==> config.mk <==
export PLATFORM = asap7
export DESIGN_NAME = mc_ctrl
export DESIGN_NICKNAME = d
export VERILOG_FILES = /design/src/rtl/mc_ctrl_pkg.sv /design/src/rtl/mc_ctrl_decode.sv /design/src/rtl/mc_ctrl.sv
export SDC_FILE = /design/constraint.sdc
export NUM_CORES = 1
export LEC_CHECK = 0
export BUFFER_PORTS_ARGS = -buffer_cell BUFx4_ASAP7_75t_R
export CELL_PAD_IN_SITES_DETAIL_PLACEMENT = 2
export CELL_PAD_IN_SITES_GLOBAL_PLACEMENT = 2
export CORE_ASPECT_RATIO = 1.2
export CORE_MARGIN = 1.5
export CORE_UTILIZATION = 24
export CORNER = BC
export CTS_CLUSTER_SIZE = 14
export DETAILED_ROUTE_END_ITERATION = 10
export PLACE_DENSITY = 0.8
export SYNTH_ARGS = -nofsm -noshare
export SYNTH_HDL_FRONTEND = slang
export SYNTH_SLANG_ARGS = --single-unit
==> constraint.sdc <==
# times in ps, capacitances in fF
create_clock -name Clk -period 330 [get_ports Clk]
set_clock_uncertainty 20 [all_clocks]
set_input_delay 99 -clock Clk [delete_from_list [all_inputs] [get_ports Clk]]
set_output_delay 99 -clock Clk [all_outputs]
set_load 0.5 [all_outputs]
==> src/rtl/mc_ctrl_pkg.sv <==
// mc_ctrl_pkg: shared opcode/funct constants, state encodings, mux encodings and decode class flags
package mc_ctrl_pkg;
  localparam logic [5:0] OP_R    = 6'b000000;
  localparam logic [5:0] OP_ORI  = 6'b001101;
  localparam logic [5:0] OP_LUI  = 6'b001111;
  localparam logic [5:0] OP_LW   = 6'b100011;
  localparam logic [5:0] OP_SW   = 6'b101011;
  localparam logic [5:0] OP_BEQ  = 6'b000100;
  localparam logic [5:0] OP_J    = 6'b000010;
  localparam logic [5:0] OP_JAL  = 6'b000011;
  localparam logic [5:0] F_ADDU  = 6'b100001;
  localparam logic [5:0] F_SUBU  = 6'b100011;
  localparam logic [5:0] F_JR    = 6'b001000;
  localparam logic [1:0] NPC_PC4 = 2'b00, NPC_BR  = 2'b01, NPC_J   = 2'b10, NPC_JR  = 2'b11;
  localparam logic [1:0] ALU_ADD = 2'b00, ALU_SUB = 2'b01, ALU_OR  = 2'b10, ALU_B   = 2'b11;
  localparam logic [1:0] EXT_Z   = 2'b00, EXT_S   = 2'b01, EXT_LUI = 2'b10;
  localparam logic [1:0] RD_RT   = 2'b00, RD_RD   = 2'b01, RD_31   = 2'b10;
  localparam logic [1:0] WD_ALU  = 2'b00, WD_DM   = 2'b01, WD_PC4  = 2'b10;
  typedef enum logic [3:0] {
    S_FETCH = 4'd0, S_DECODE = 4'd1, S_MA = 4'd2, S_MR = 4'd3, S_MW = 4'd4,
    S_WBM = 4'd5, S_EXE = 4'd6, S_WBA = 4'd7, S_BR = 4'd8, S_JMP = 4'd9
  } state_t;
  typedef struct packed {
    logic rtype_alu, ori, lui, lw, sw, beq, j, jal, jr, undef;
  } cls_t;
endpackage

==> src/rtl/mc_ctrl_decode.sv <==
// mc_decode: maps Op/Funct to one-hot instruction class flags (Op, Funct in; cls out)
module mc_decode
  import mc_ctrl_pkg::*;
(
  input  logic [5:0] Op,
  input  logic [5:0] Funct,
  output cls_t       cls
);
  logic rtype;
  always_comb begin
    rtype         = Op == OP_R;
    cls.rtype_alu = rtype && (Funct == F_ADDU || Funct == F_SUBU);
    cls.jr        = rtype && Funct == F_JR;
    cls.ori       = Op == OP_ORI;
    cls.lui       = Op == OP_LUI;
    cls.lw        = Op == OP_LW;
    cls.sw        = Op == OP_SW;
    cls.beq       = Op == OP_BEQ;
    cls.j         = Op == OP_J;
    cls.jal       = Op == OP_JAL;
    cls.undef     = !(cls.rtype_alu || cls.jr || cls.ori || cls.lui || cls.lw || cls.sw || cls.beq || cls.j || cls.jal);
  end
endmodule

==> src/rtl/mc_ctrl.sv <==
// mc_ctrl: multi-cycle MIPS control FSM (Clk, Reset active-low async, Op/Funct/Zero in; PC/IR/RF/DM strobes, mux selects, State out)
module mc_ctrl
  import mc_ctrl_pkg::*;
#(
  parameter int STATE_W = 4
) (
  input  logic               Clk,
  input  logic               Reset,
  input  logic [5:0]         Op,
  input  logic [5:0]         Funct,
  input  logic               Zero,
  output logic               PCWr,
  output logic [1:0]         NPCOp,
  output logic               IRWr,
  output logic               RFWr,
  output logic               DMWr,
  output logic [1:0]         ALUOp,
  output logic [1:0]         ExtOp,
  output logic               BSel,
  output logic [1:0]         RegDst,
  output logic [1:0]         WDSel,
  output logic [STATE_W-1:0] State
);
  state_t st;
  cls_t   c;
  mc_decode u_dec (.Op(Op), .Funct(Funct), .cls(c));
  always_ff @(posedge Clk or negedge Reset)
    if (!Reset) st <= S_FETCH;
    else
      case (st)
        S_FETCH:  st <= S_DECODE;
        S_DECODE: st <= (c.lw || c.sw) ? S_MA :
                        (c.rtype_alu || c.ori || c.lui) ? S_EXE :
                        c.beq ? S_BR :
                        (c.j || c.jal || c.jr) ? S_JMP : S_FETCH;
        S_MA:     st <= c.lw ? S_MR : S_MW;
        S_MR:     st <= S_WBM;
        S_EXE:    st <= S_WBA;
        default:  st <= S_FETCH;
      endcase
  always_comb begin
    {PCWr, NPCOp, IRWr, RFWr, DMWr, ALUOp, ExtOp, BSel, RegDst, WDSel} = '0;
    case (st)
      S_FETCH: {PCWr, IRWr} = 2'b11;
      S_MA:    {ALUOp, ExtOp, BSel} = {ALU_ADD, EXT_S, 1'b1};
      S_MW:    DMWr = 1'b1;
      S_WBM:   {RFWr, RegDst, WDSel} = {1'b1, RD_RT, WD_DM};
      S_EXE, S_WBA: begin
        ALUOp  = c.rtype_alu ? (Funct == F_SUBU ? ALU_SUB : ALU_ADD) : c.ori ? ALU_OR : ALU_B;
        ExtOp  = c.lui ? EXT_LUI : EXT_Z;
        BSel   = !c.rtype_alu;
        RFWr   = st == S_WBA;
        RegDst = (st == S_WBA && c.rtype_alu) ? RD_RD : RD_RT;
      end
      S_BR:    {ALUOp, NPCOp, PCWr} = {ALU_SUB, NPC_BR, Zero};
      S_JMP: begin
        PCWr   = 1'b1;
        NPCOp  = c.jr ? NPC_JR : NPC_J;
        RFWr   = c.jal;
        RegDst = c.jal ? RD_31 : RD_RT;
        WDSel  = c.jal ? WD_PC4 : WD_ALU;
      end
      default: ;
    endcase
    if (!Reset) {PCWr, IRWr, RFWr, DMWr} = '0;
  end
  assign State = STATE_W'(st);
endmodule

==> results of run 1 <==
==> per-layer routing <==
| layer | routed length, um | vias to the layer above | GRT usage [%] |
|---|---|---|---|
| M2 | 87 | 462 | 8.555 |
| M3 | 147 | 51 | 10.97 |
| M6 | 0 | 0 | 0 |
| M1 | - | 358 | - |
| M5 | 15 | 0 | 2.386 |
| M7 | 0 | - | 0 |
| M4 | 30 | 16 | 2.238 |
==> cells in the final DEF (no fill, tap or decap), types with 2 or more instances in the layout <==
cell and count:
NOR2x1_ASAP7_75t_R 5, BUFx6f_ASAP7_75t_R 5, DFFASRHQNx1_ASAP7_75t_R 4, AND2x2_ASAP7_75t_R 3, AND4x1_ASAP7_75t_R 5, BUFx3_ASAP7_75t_R 14
AND3x1_ASAP7_75t_R 6, BUFx4_ASAP7_75t_R 19, OA21x2_ASAP7_75t_R 4, AO21x1_ASAP7_75t_R 2, NAND2x1_ASAP7_75t_R 5, OR4x1_ASAP7_75t_R 2
OA211x2_ASAP7_75t_R 2, BUFx2_ASAP7_75t_R 3, OR4x2_ASAP7_75t_R 2, AND5x1_ASAP7_75t_R 2, BUFx4f_ASAP7_75t_R 10, AO32x1_ASAP7_75t_R 4
INVx1_ASAP7_75t_R 11, TIEHIx1_ASAP7_75t_R 4
==> through the flow <==
stage	cell area (sq um)	hold WS (ps)
2_1_floorplan	7.611	45.39
3_3_place_gp	13.18	48.21
3_5_place_dp	13.18	49.27
4_1_cts	13.91	48.94
5_1_grt	14.04	51.60
6_report	14.04	47.65
==> timing repair <==
| action | CTS | global route |
|---|---|---|
| gates resized for setup | 20 | 2 |
| pin swaps | 6 | 4 |
| cloned | 0 | 0 |
| setup buffers | 1 | 1 |
| endpoints found under the hold margin | 0 | 0 |
| setup endpoints to repair | 8 | 7 |
==> critical path, stage by stage <==
cell	delay [ps]
BUFx6f_ASAP7_75t_R	9
OR4x2_ASAP7_75t_R	32
OR4x2_ASAP7_75t_R	31
OA22x2_ASAP7_75t_R	20
AO32x1_ASAP7_75t_R	23
BUFx4f_ASAP7_75t_R	13
==> worst min-delay path by stage <==
stage	startpoint	to	slack [ps]
5_1_grt	State[3]	State[0]	52
2_1_floorplan	State[3]	State[0]	45
3_3_place_gp	State[3]	State[0]	48
3_5_place_dp	State[3]	State[0]	49
4_1_cts	State[3]	State[0]	49
6_report	State[3]	State[0]	48
==> power by group <==
group	switching, mW	internal (mW)	total, mW	leakage, nW
clock	0.00740	0.0120	0.0194	0.130
sequential	0.00566	0.0175	0.0232	0.421
combinational	0.0260	0.0383	0.0643	9.39
total	0.0391	0.0678	0.107	9.94
==> kinds of logic after synthesis <==
family                 Yosys count  synth area share (%)
AO/OA/AOI/OAI                   14                 21.05
flip-flops                       4                 20.27
buffers and inverters           15                 9.942
other                            1                0.5848
AND/OR/NAND/NOR                 37                 48.15
==> area by class of cell <==
cell class | instances | area [sq um] | area share, %
tap | 44 | 1.283 | 9.138
clock buffer | 3 | 0.2187 | 1.558
inverter | 12 | 0.5395 | 3.842
sequential | 4 | 1.516 | 10.80
timing repair buffer | 48 | 5.059 | 36.03
multi-input combinational | 51 | 5.249 | 37.38
tie | 4 | 0.1750 | 1.246
==> impl_metrics.tcl, run 1 <==
set metrics [dict create \
    drcViolationCount 0 \
    synthToLayoutAreaGrowth_pct 87.71 \
    cell_with_the_most_instances_after_synthesis "INVx1_ASAP7_75t_R" \
    cts_sinks 4 \
    fillers 223 \
    post_drt_via_cell_ratio 5.343 \
    dieArea_sq_um 73.80 \
    post_drt_wl_per_cell_um 1.681 \
    clock_pin_transition_on_the_worst_setup_and_hold_timing_paths_ps 7 \
    vias_in_the_first_global_route 932 \
    ant_nets 0 \
    reg2reg_from "State[1]" \
    cts-buffers-inserted 3 \
    outcome "finished, violations left" \
    largest_fanout_of_any_net_on_the_critical_path 2 \
    count_of_placed_standard_cells_in_the_final_layout_fillers_left_out 166 \
    dr.first_iter.drc_count 16 \
    register_area_share_after_synthesis_pct 20.27 \
    n_antenna_cell 0 \
    power_per_cell_area_nw_per_um2 7610 \
    post_synth_most_frequent_cells "INVx1_ASAP7_75t_R (12), AND3x1_ASAP7_75t_R (6), AND4x1_ASAP7_75t_R (6)" \
    dp.cells 161 \
    slew_headroom_pct 83.79 \
    async_flop_share_pct 100.0 \
    p_leak_nw 9.939 \
    synthTopCellsByArea "DFFASRHQNx1_ASAP7_75t_R (20%), AND4x1_ASAP7_75t_R (8.2%), AND3x1_ASAP7_75t_R (7.0%), INVx1_ASAP7_75t_R (7.0%), AO32x1_ASAP7_75t_R (6.2%)" \
    netlist_instances 71 \
    synth-main-ff-cell "DFFASRHQNx1_ASAP7_75t_R" \
    final_max_slew_viol_count 0 \
    setup_total_neg_slack_ps -77.64 \
    worst_slack_ps -18.36 \
    worst-endpoint-arrival_ps 229 \
    synth_cell_types 23 \
    dr_total_vias 887 \
    clock.fmax_mhz 2871 \
    floorplan.io_pins 34 \
    grt_pass1_wl_um 468 \
    placement.setup.worst_slack_ps -26.87 \
    die_y_um 9.115 \
    total_power_mw 0.1068 \
    worstHoldPathCells 2 \
    overflow 0 \
    regToRegEndpoint "State[0]" \
    final_layout_size_suffix_gt1_share_pct 55.74 \
    wirelength_um 279 \
    cts_max_level 1 \
    postSynthRegisterBits 4 \
    floorplan.initialDensity_pct 24.81 \
    rsz0062_at_grt "true" \
    tritoncts_clock_tree "done" \
    dp.final_hpwl_um 244.1 \
    synth_area_sq_um 7.480 \
    drv.max_cap_violation_count 0 \
    timing.critical_path.to_type "output pin" \
    grtUsageTotal_pct 4.973 \
    timing.reg2reg.worst_path_depth 4 \
    drt_pre_antenna_iters 3 \
    finalCriticalPeriod_ps 348.4 \
    core.rowCount 22 \
    hold_path.class "register to register" \
    post-synth-top-area-cell "DFFASRHQNx1_ASAP7_75t_R" \
    placeableCoreArea_sq_um 30.15 \
    crit_required_ps 211 \
    violations "setup timing" \
    globalplace.congestion 0.4816 \
    max-clock-path-buffers 2 \
    root_buffer "BUFx2_ASAP7_75t_R" \
    yosysWarnings 1 \
    post-route-util_pct 46.57 \
    timing.critical_path.from_type "input pin" \
    peakVddDrop_uv 3521 \
    cts_hold_buf 0 \
    syn_area_per_cell_sq_um 0.1054 \
    insertion_delay_ps 25 \
    critical_path_class "input pin to output pin" \
    finalSetupViolations 8 \
    finalNetCount 139 \
    hold_viol_final 0 \
    placement.io_buffers 33 \
    worst_setup_path_endpoint "ALUOp[0]" \
    grt_start_max_net_pins 11 \
    worst-r2r-setup-slack_ps 149 \
    synth.top_cell.area_share_pct 20.27 \
    die_x_um 8.096 \
    timing.critical_path.from "Op[3]" \
    final_min_period_over_clock_period_pct 105.6 \
    number_of_flip_flops_in_the_largest_register 4 \
    timing_worst_slew_pin_value_ps 51.88 \
]
(Power assumes the default switching activity.)
==> run 2: changes to the inputs <==
- BUFFER_PORTS_ARGS: -buffer_cell BUFx4_ASAP7_75t_R -> -buffer_cell BUFx2_ASAP7_75t_R
==> impl_metrics.tcl, run 2 (same netlist as run 1, synthesis figures left out) <==
set metrics [dict create \
    power_per_cell_area_nw_per_um2 7789 \
    finalSetupViolations 8 \
    ant_nets 0 \
    root_buffer "BUFx2_ASAP7_75t_R" \
    placeableCoreArea_sq_um 30.15 \
    peakVddDrop_uv 2940 \
    core.rowCount 22 \
    p_seq_share_pct 23.3 \
    drv.max_cap_violation_count 0 \
    m4_wirelength_um 25 \
    power.switching_mw 0.03832 \
    slew_headroom_pct 83.53 \
    regToRegEndpoint "State[0]" \
    final_max_slew_viol_count 0 \
    final_layout_size_suffix_gt1_share_pct 53.72 \
    grt_start_max_net_pins 11 \
    outcome "finished, violations left" \
    clock_pin_transition_on_the_worst_setup_and_hold_timing_paths_ps 7 \
    overflow 0 \
    dr_total_vias 889 \
    post_drt_via_cell_ratio 5.388 \
    finalCriticalPeriod_ps 343.8 \
    m3_wirelength_um 143 \
    finalNetCount 138 \
    worst-r2r-setup-slack_ps 148 \
    internal_power_mw 0.06104 \
    die_y_um 9.115 \
    timing_worst_slew_pin_value_ps 52.72 \
    vias_in_the_first_global_route 949 \
    holdCritStartpoint "State[3]" \
    post_drt_wl_per_cell_um 1.636 \
    rsz0062_at_grt "true" \
    count_of_placed_standard_cells_in_the_final_layout_fillers_left_out 165 \
    p_leak_nw 8.231 \
    clock.fmax_mhz 2908 \
    placement.io_buffers 33 \
    final_min_period_over_clock_period_pct 104.2 \
    drcViolationCount 0 \
    cts_sinks 4 \
    reg2reg_from "State[1]" \
    cts_max_level 1 \
    worstHoldPathCells 2 \
    post-route-util_pct 42.31 \
    cts-buffers-inserted 3 \
    setup_total_neg_slack_ps -57.78 \
    critical_path_class "input pin to output pin" \
    number_of_flip_flops_in_the_largest_register 4 \
    fillers 226 \
    dr.first_iter.drc_count 18 \
    timing.reg2reg.worst_path_depth 4 \
    m2Wirelength_um 88 \
    globalplace.congestion 0.4863 \
    share_clk_of_total_power_pct 19.2 \
    n_antenna_cell 0 \
    dieArea_sq_um 73.80 \
    wirelength_um 270 \
    cts_hold_buf 0 \
    grt_pass1_wl_um 445 \
    commonest_cells_after_routing_fill_and_taps_aside "BUFx2_ASAP7_75t_R (30), BUFx3_ASAP7_75t_R (17), INVx1_ASAP7_75t_R (12), AND3x1_ASAP7_75t_R (6), AND4x1_ASAP7_75t_R (6)" \
    floorplan.io_pins 34 \
    dp.final_hpwl_um 244.2 \
    holdPathEnd "State[0]" \
    timing.critical_path.from_type "input pin" \
    floorplan.initialDensity_pct 24.81 \
    comb_power_share_pct 57.6 \
    grtUsageTotal_pct 4.701 \
    switching_share_pct 38.57 \
    tritoncts_clock_tree "done" \
    dp.cells 161 \
    hold_viol_final 0 \
    max-clock-path-buffers 2 \
    die_x_um 8.096 \
    synthToLayoutAreaGrowth_pct 70.55 \
    drt_pre_antenna_iters 2 \
    timing.critical_path.to_type "output pin" \
    layout.cells.most_common "BUFx2_ASAP7_75t_R" \
    insertion_delay_ps 25 \
    hold_path.class "register to register" \
    largest_fanout_of_any_net_on_the_critical_path 2 \
    violations "setup timing" \
    worst-endpoint-arrival_ps 225 \
    worst_slack_ps -13.83 \
    crit_required_ps 211 \
]
-- run 2: cell types whose count changed in the layout (fill, tap and decap cells not counted), sizes merged --
cell  change
BUF       -1
-- run 2: worst max-delay path by stage --
stage	start	to	slack, ps	depth (start not counted)
2_1_floorplan	Op[3]	ALUOp[0]	-2	4
3_3_place_gp	Op[3]	ALUOp[0]	-16	6
3_5_place_dp	Op[3]	ALUOp[0]	-18	6
4_1_cts	Op[4]	ALUOp[0]	-17	6
5_1_grt	Op[4]	RegDst[0]	-17	7
6_report	Op[4]	ALUOp[0]	-14	6
-- run 2: metal layers --
layer  GRT usage, %  up-vias  share of wire (%)
M7                0        -                  0
M3            10.88       46                 53
M1                -      356                  -
M5            2.037        0                4.8
M2            7.882      471                 33
M6                0        0                  0
M4            1.910       16                9.3
-- run 2: cell type report --
cell class | instances | area (sq um) | area share (%)
Tap cell | 44 | 1.283 | 10.06
Tie cell | 4 | 0.1750 | 1.371
Multi-Input combinational cell | 51 | 5.176 | 40.57
Clock buffer | 3 | 0.2187 | 1.714
Inverter | 12 | 0.5249 | 4.114
Sequential cell | 4 | 1.516 | 11.89
Timing Repair Buffer | 47 | 3.864 | 30.29
-- run 2: power groups by stage --
| stage | combinational [mW] | clock [mW] | sequential [mW] |
|---|---|---|---|
| after detailed placement | 0.0565 | 0 | 0.0233 |
| final | 0.0572 | 0.0190 | 0.0231 |
| after floorplan | 0.0366 | 0 | 0.0219 |
| after CTS | 0.0576 | 0.0193 | 0.0232 |
| after global routing | 0.0603 | 0.0199 | 0.0236 |
| after global placement | 0.0558 | 0 | 0.0232 |
-- run 2: repair_timing --
| item | in CTS | in global routing |
|---|---|---|
| setup buffers | 1 | 0 |
| endpoints found under the setup margin | 8 | 8 |
| resized for setup | 9 | 2 |
| pin swaps | 5 | 3 |
-- run 2: through the flow --
stage | worst slack, ps | cell area [sq um] | total power [mW] | hold slack, ps
6_report | -13.83 | 12.76 | 0.09937 | 48.30
3_3_place_gp | -16.35 | 12.22 | 0.07900 | 47.65
5_1_grt | -17.07 | 12.76 | 0.1038 | 51.13
3_5_place_dp | -17.90 | 12.22 | 0.07987 | 48.86
4_1_cts | -17.03 | 12.73 | 0.1001 | 48.45
2_1_floorplan | -1.815 | 7.611 | 0.05849 | 45.39
-- run 2: critical path: stages --
cell                delay [ps]
BUFx6f_ASAP7_75t_R           9
OR4x2_ASAP7_75t_R           32
OR4x2_ASAP7_75t_R           30
OA22x2_ASAP7_75t_R          19
AO32x1_ASAP7_75t_R          22
BUFx3_ASAP7_75t_R           13
==> run 3: changes to the inputs <==
- PLACE_DENSITY: 0.8 -> 0.82
==> impl_metrics.tcl, run 3 (same netlist as run 1, synthesis figures left out) <==
set metrics [dict create \
    finalSetupViolations 8 \
    multi_input_comb_area_sq_um 5.234 \
    total_power_mw 0.09950 \
    rsz0062_at_grt "true" \
    post-route-util_pct 42.70 \
    number_of_flip_flops_in_the_largest_register 4 \
    cts_sinks 4 \
    fillers 226 \
    commonest_cells_after_routing_fill_and_taps_aside "BUFx2_ASAP7_75t_R (29), BUFx3_ASAP7_75t_R (15), INVx1_ASAP7_75t_R (11), AND3x1_ASAP7_75t_R (6), AND4x1_ASAP7_75t_R (6)" \
    insertion_delay_ps 25 \
    dp.final_hpwl_um 255.8 \
    root_buffer "BUFx2_ASAP7_75t_R" \
    worst-r2r-setup-slack_ps 147 \
    drv.max_cap_violation_count 0 \
    final_layout_size_suffix_gt1_share_pct 54.17 \
    final_min_period_over_clock_period_pct 104.9 \
    floorplan.io_pins 34 \
    finalNetCount 137 \
    ff_latch_area_sq_um 1.516 \
    timing.critical_path.from "Op[3]" \
    ant_nets 0 \
    critPathMaxStageDelay_ps 32 \
    worst_slack_ps -16.22 \
    reg2reg_from "State[1]" \
    most_frequent_cell_on_the_critical_path "OR4x2_ASAP7_75t_R" \
    grt_start_max_net_pins 11 \
    core.rowCount 22 \
    timing.critical_path.from_type "input pin" \
    m2Wirelength_um 98 \
    power_per_cell_area_nw_per_um2 7729 \
    finalCriticalPeriod_ps 346.2 \
    max-clock-path-buffers 2 \
    largest_fanout_of_any_net_on_the_critical_path 2 \
    hold_viol_final 0 \
    post_drt_via_cell_ratio 5.561 \
    timing.critical_path.to_type "output pin" \
    p_leak_nw 8.549 \
    wirelength_um 286 \
    setup_total_neg_slack_ps -65.04 \
    globalplace.congestion 0.5003 \
    post_dp_cell_area_sq_um 12.13 \
    outcome "finished, violations left" \
    layout.cells.most_common "BUFx2_ASAP7_75t_R" \
    die_x_um 8.096 \
    violations "setup timing" \
    peakVddDrop_uv 3089 \
    worstPathCellList "BUFx6f > OR4x2 > OR4x2 > OA22x2 > AO32x1 > BUFx3" \
    post_drt_wl_per_cell_um 1.744 \
    drcViolationCount 0 \
    placeableCoreArea_sq_um 30.15 \
    clock_pin_transition_on_the_worst_setup_and_hold_timing_paths_ps 7 \
    vias_in_the_first_global_route 929 \
    dieArea_sq_um 73.80 \
    critical_path_class "input pin to output pin" \
    m3_wirelength_um 145 \
    tritoncts_clock_tree "done" \
    dr.first_iter.drc_count 0 \
    slew_headroom_pct 82.74 \
    grt_pass1_wl_um 452 \
    floorplan.initialDensity_pct 24.81 \
    crit_family "simple AND/OR/NAND/NOR gates" \
    m4_wirelength_um 29 \
    n_antenna_cell 0 \
    placement.setup.worst_slack_ps -17.70 \
    crit_required_ps 211 \
    synthToLayoutAreaGrowth_pct 72.11 \
    final_max_slew_viol_count 0 \
    die_y_um 9.115 \
    dr_total_vias 912 \
    worstPathBufferInverterCount 2 \
    grtUsageTotal_pct 4.789 \
    overflow 0 \
    cts-buffers-inserted 3 \
    drt_pre_antenna_iters 1 \
    timing_worst_slew_pin_value_ps 55.22 \
    worst-endpoint-arrival_ps 227 \
    hold_path.class "register to register" \
    finalInstanceArea_sq_um 12.87 \
    cts_max_level 1 \
    holdCritStartpoint "State[3]" \
    placement.io_buffers 33 \
    slowest_stage "OR4x2_ASAP7_75t_R" \
    clock.fmax_mhz 2888 \
]
-- run 3: changes by cell type in the layout (fill, tap and decap cells not counted) --
cell / previous run / this run
BUFx6f_ASAP7_75t_R: 2 / 4
AND2x2_ASAP7_75t_R: 4 / 3
BUFx3_ASAP7_75t_R: 17 / 15
INVx1_ASAP7_75t_R: 12 / 11
AND2x4_ASAP7_75t_R: 0 / 1
INVx2_ASAP7_75t_R: 0 / 1
BUFx2_ASAP7_75t_R: 30 / 29
-- run 3: layout make-up --
class                   instances  share of cell area [%]
flip-flops and latches          4                   11.78
repair buffers                 46                   30.35
clock buffers                   3                   1.699
inverters                      12                   4.190
tie cells                       4                   1.359
well taps                      44                   9.966
multi-input cells              51                   40.66
-- run 3: power breakdown --
part           internal [mW]  switching (mW)
clock                 0.0119         0.00690
combinational         0.0315          0.0262
sequential            0.0175         0.00545
total                 0.0610          0.0385
-- run 3: metal layers --
metal / global-route usage [%] / share of wire [%] / vias to the layer above
M2: 8.075 / 34 / 477
M1: - / - / 354
M7: 0 / 0 / -
M5: 1.921 / 4.2 / 0
M6: 0 / 0 / 0
M3: 10.97 / 51 / 67
M4: 2.183 / 10 / 14
-- run 3: repair_timing --
item | CTS | global route
gates resized for setup | 15 | 1
endpoints found under the hold margin | 0 | 0
hold buffers | 0 | 0
pin swaps | 1 | 0
setup endpoints to repair | 8 | 6
setup buffers | 0 | 1
-- run 3: final timing paths --
kind,endpoint,cells after the start
worst max register to register,State[0],4
worst min-delay path,State[0],2
worst max-delay path,ALUOp[0],6
worst min register to register,State[0],2
min in group asynchronous,State[2],1
max in group asynchronous,State[1],1
-- run 3: per-stage QoR --
step / hold WS (ps) / cells
after floorplan: 45.39 / 74
after global placement: 46.05 / 160
after detailed placement: 46.13 / 160
after CTS: 45.42 / 163
after global routing: 47.58 / 164
final: 44.99 / 164
-- run 3: worst register-to-register path: cells and delay by family, from the launching register on --
family | cells | stage delay [ps]
compound gates | 2 | 33
buf+inv | 1 | 33
simple gates | 1 | 22
flops | 1 | 60
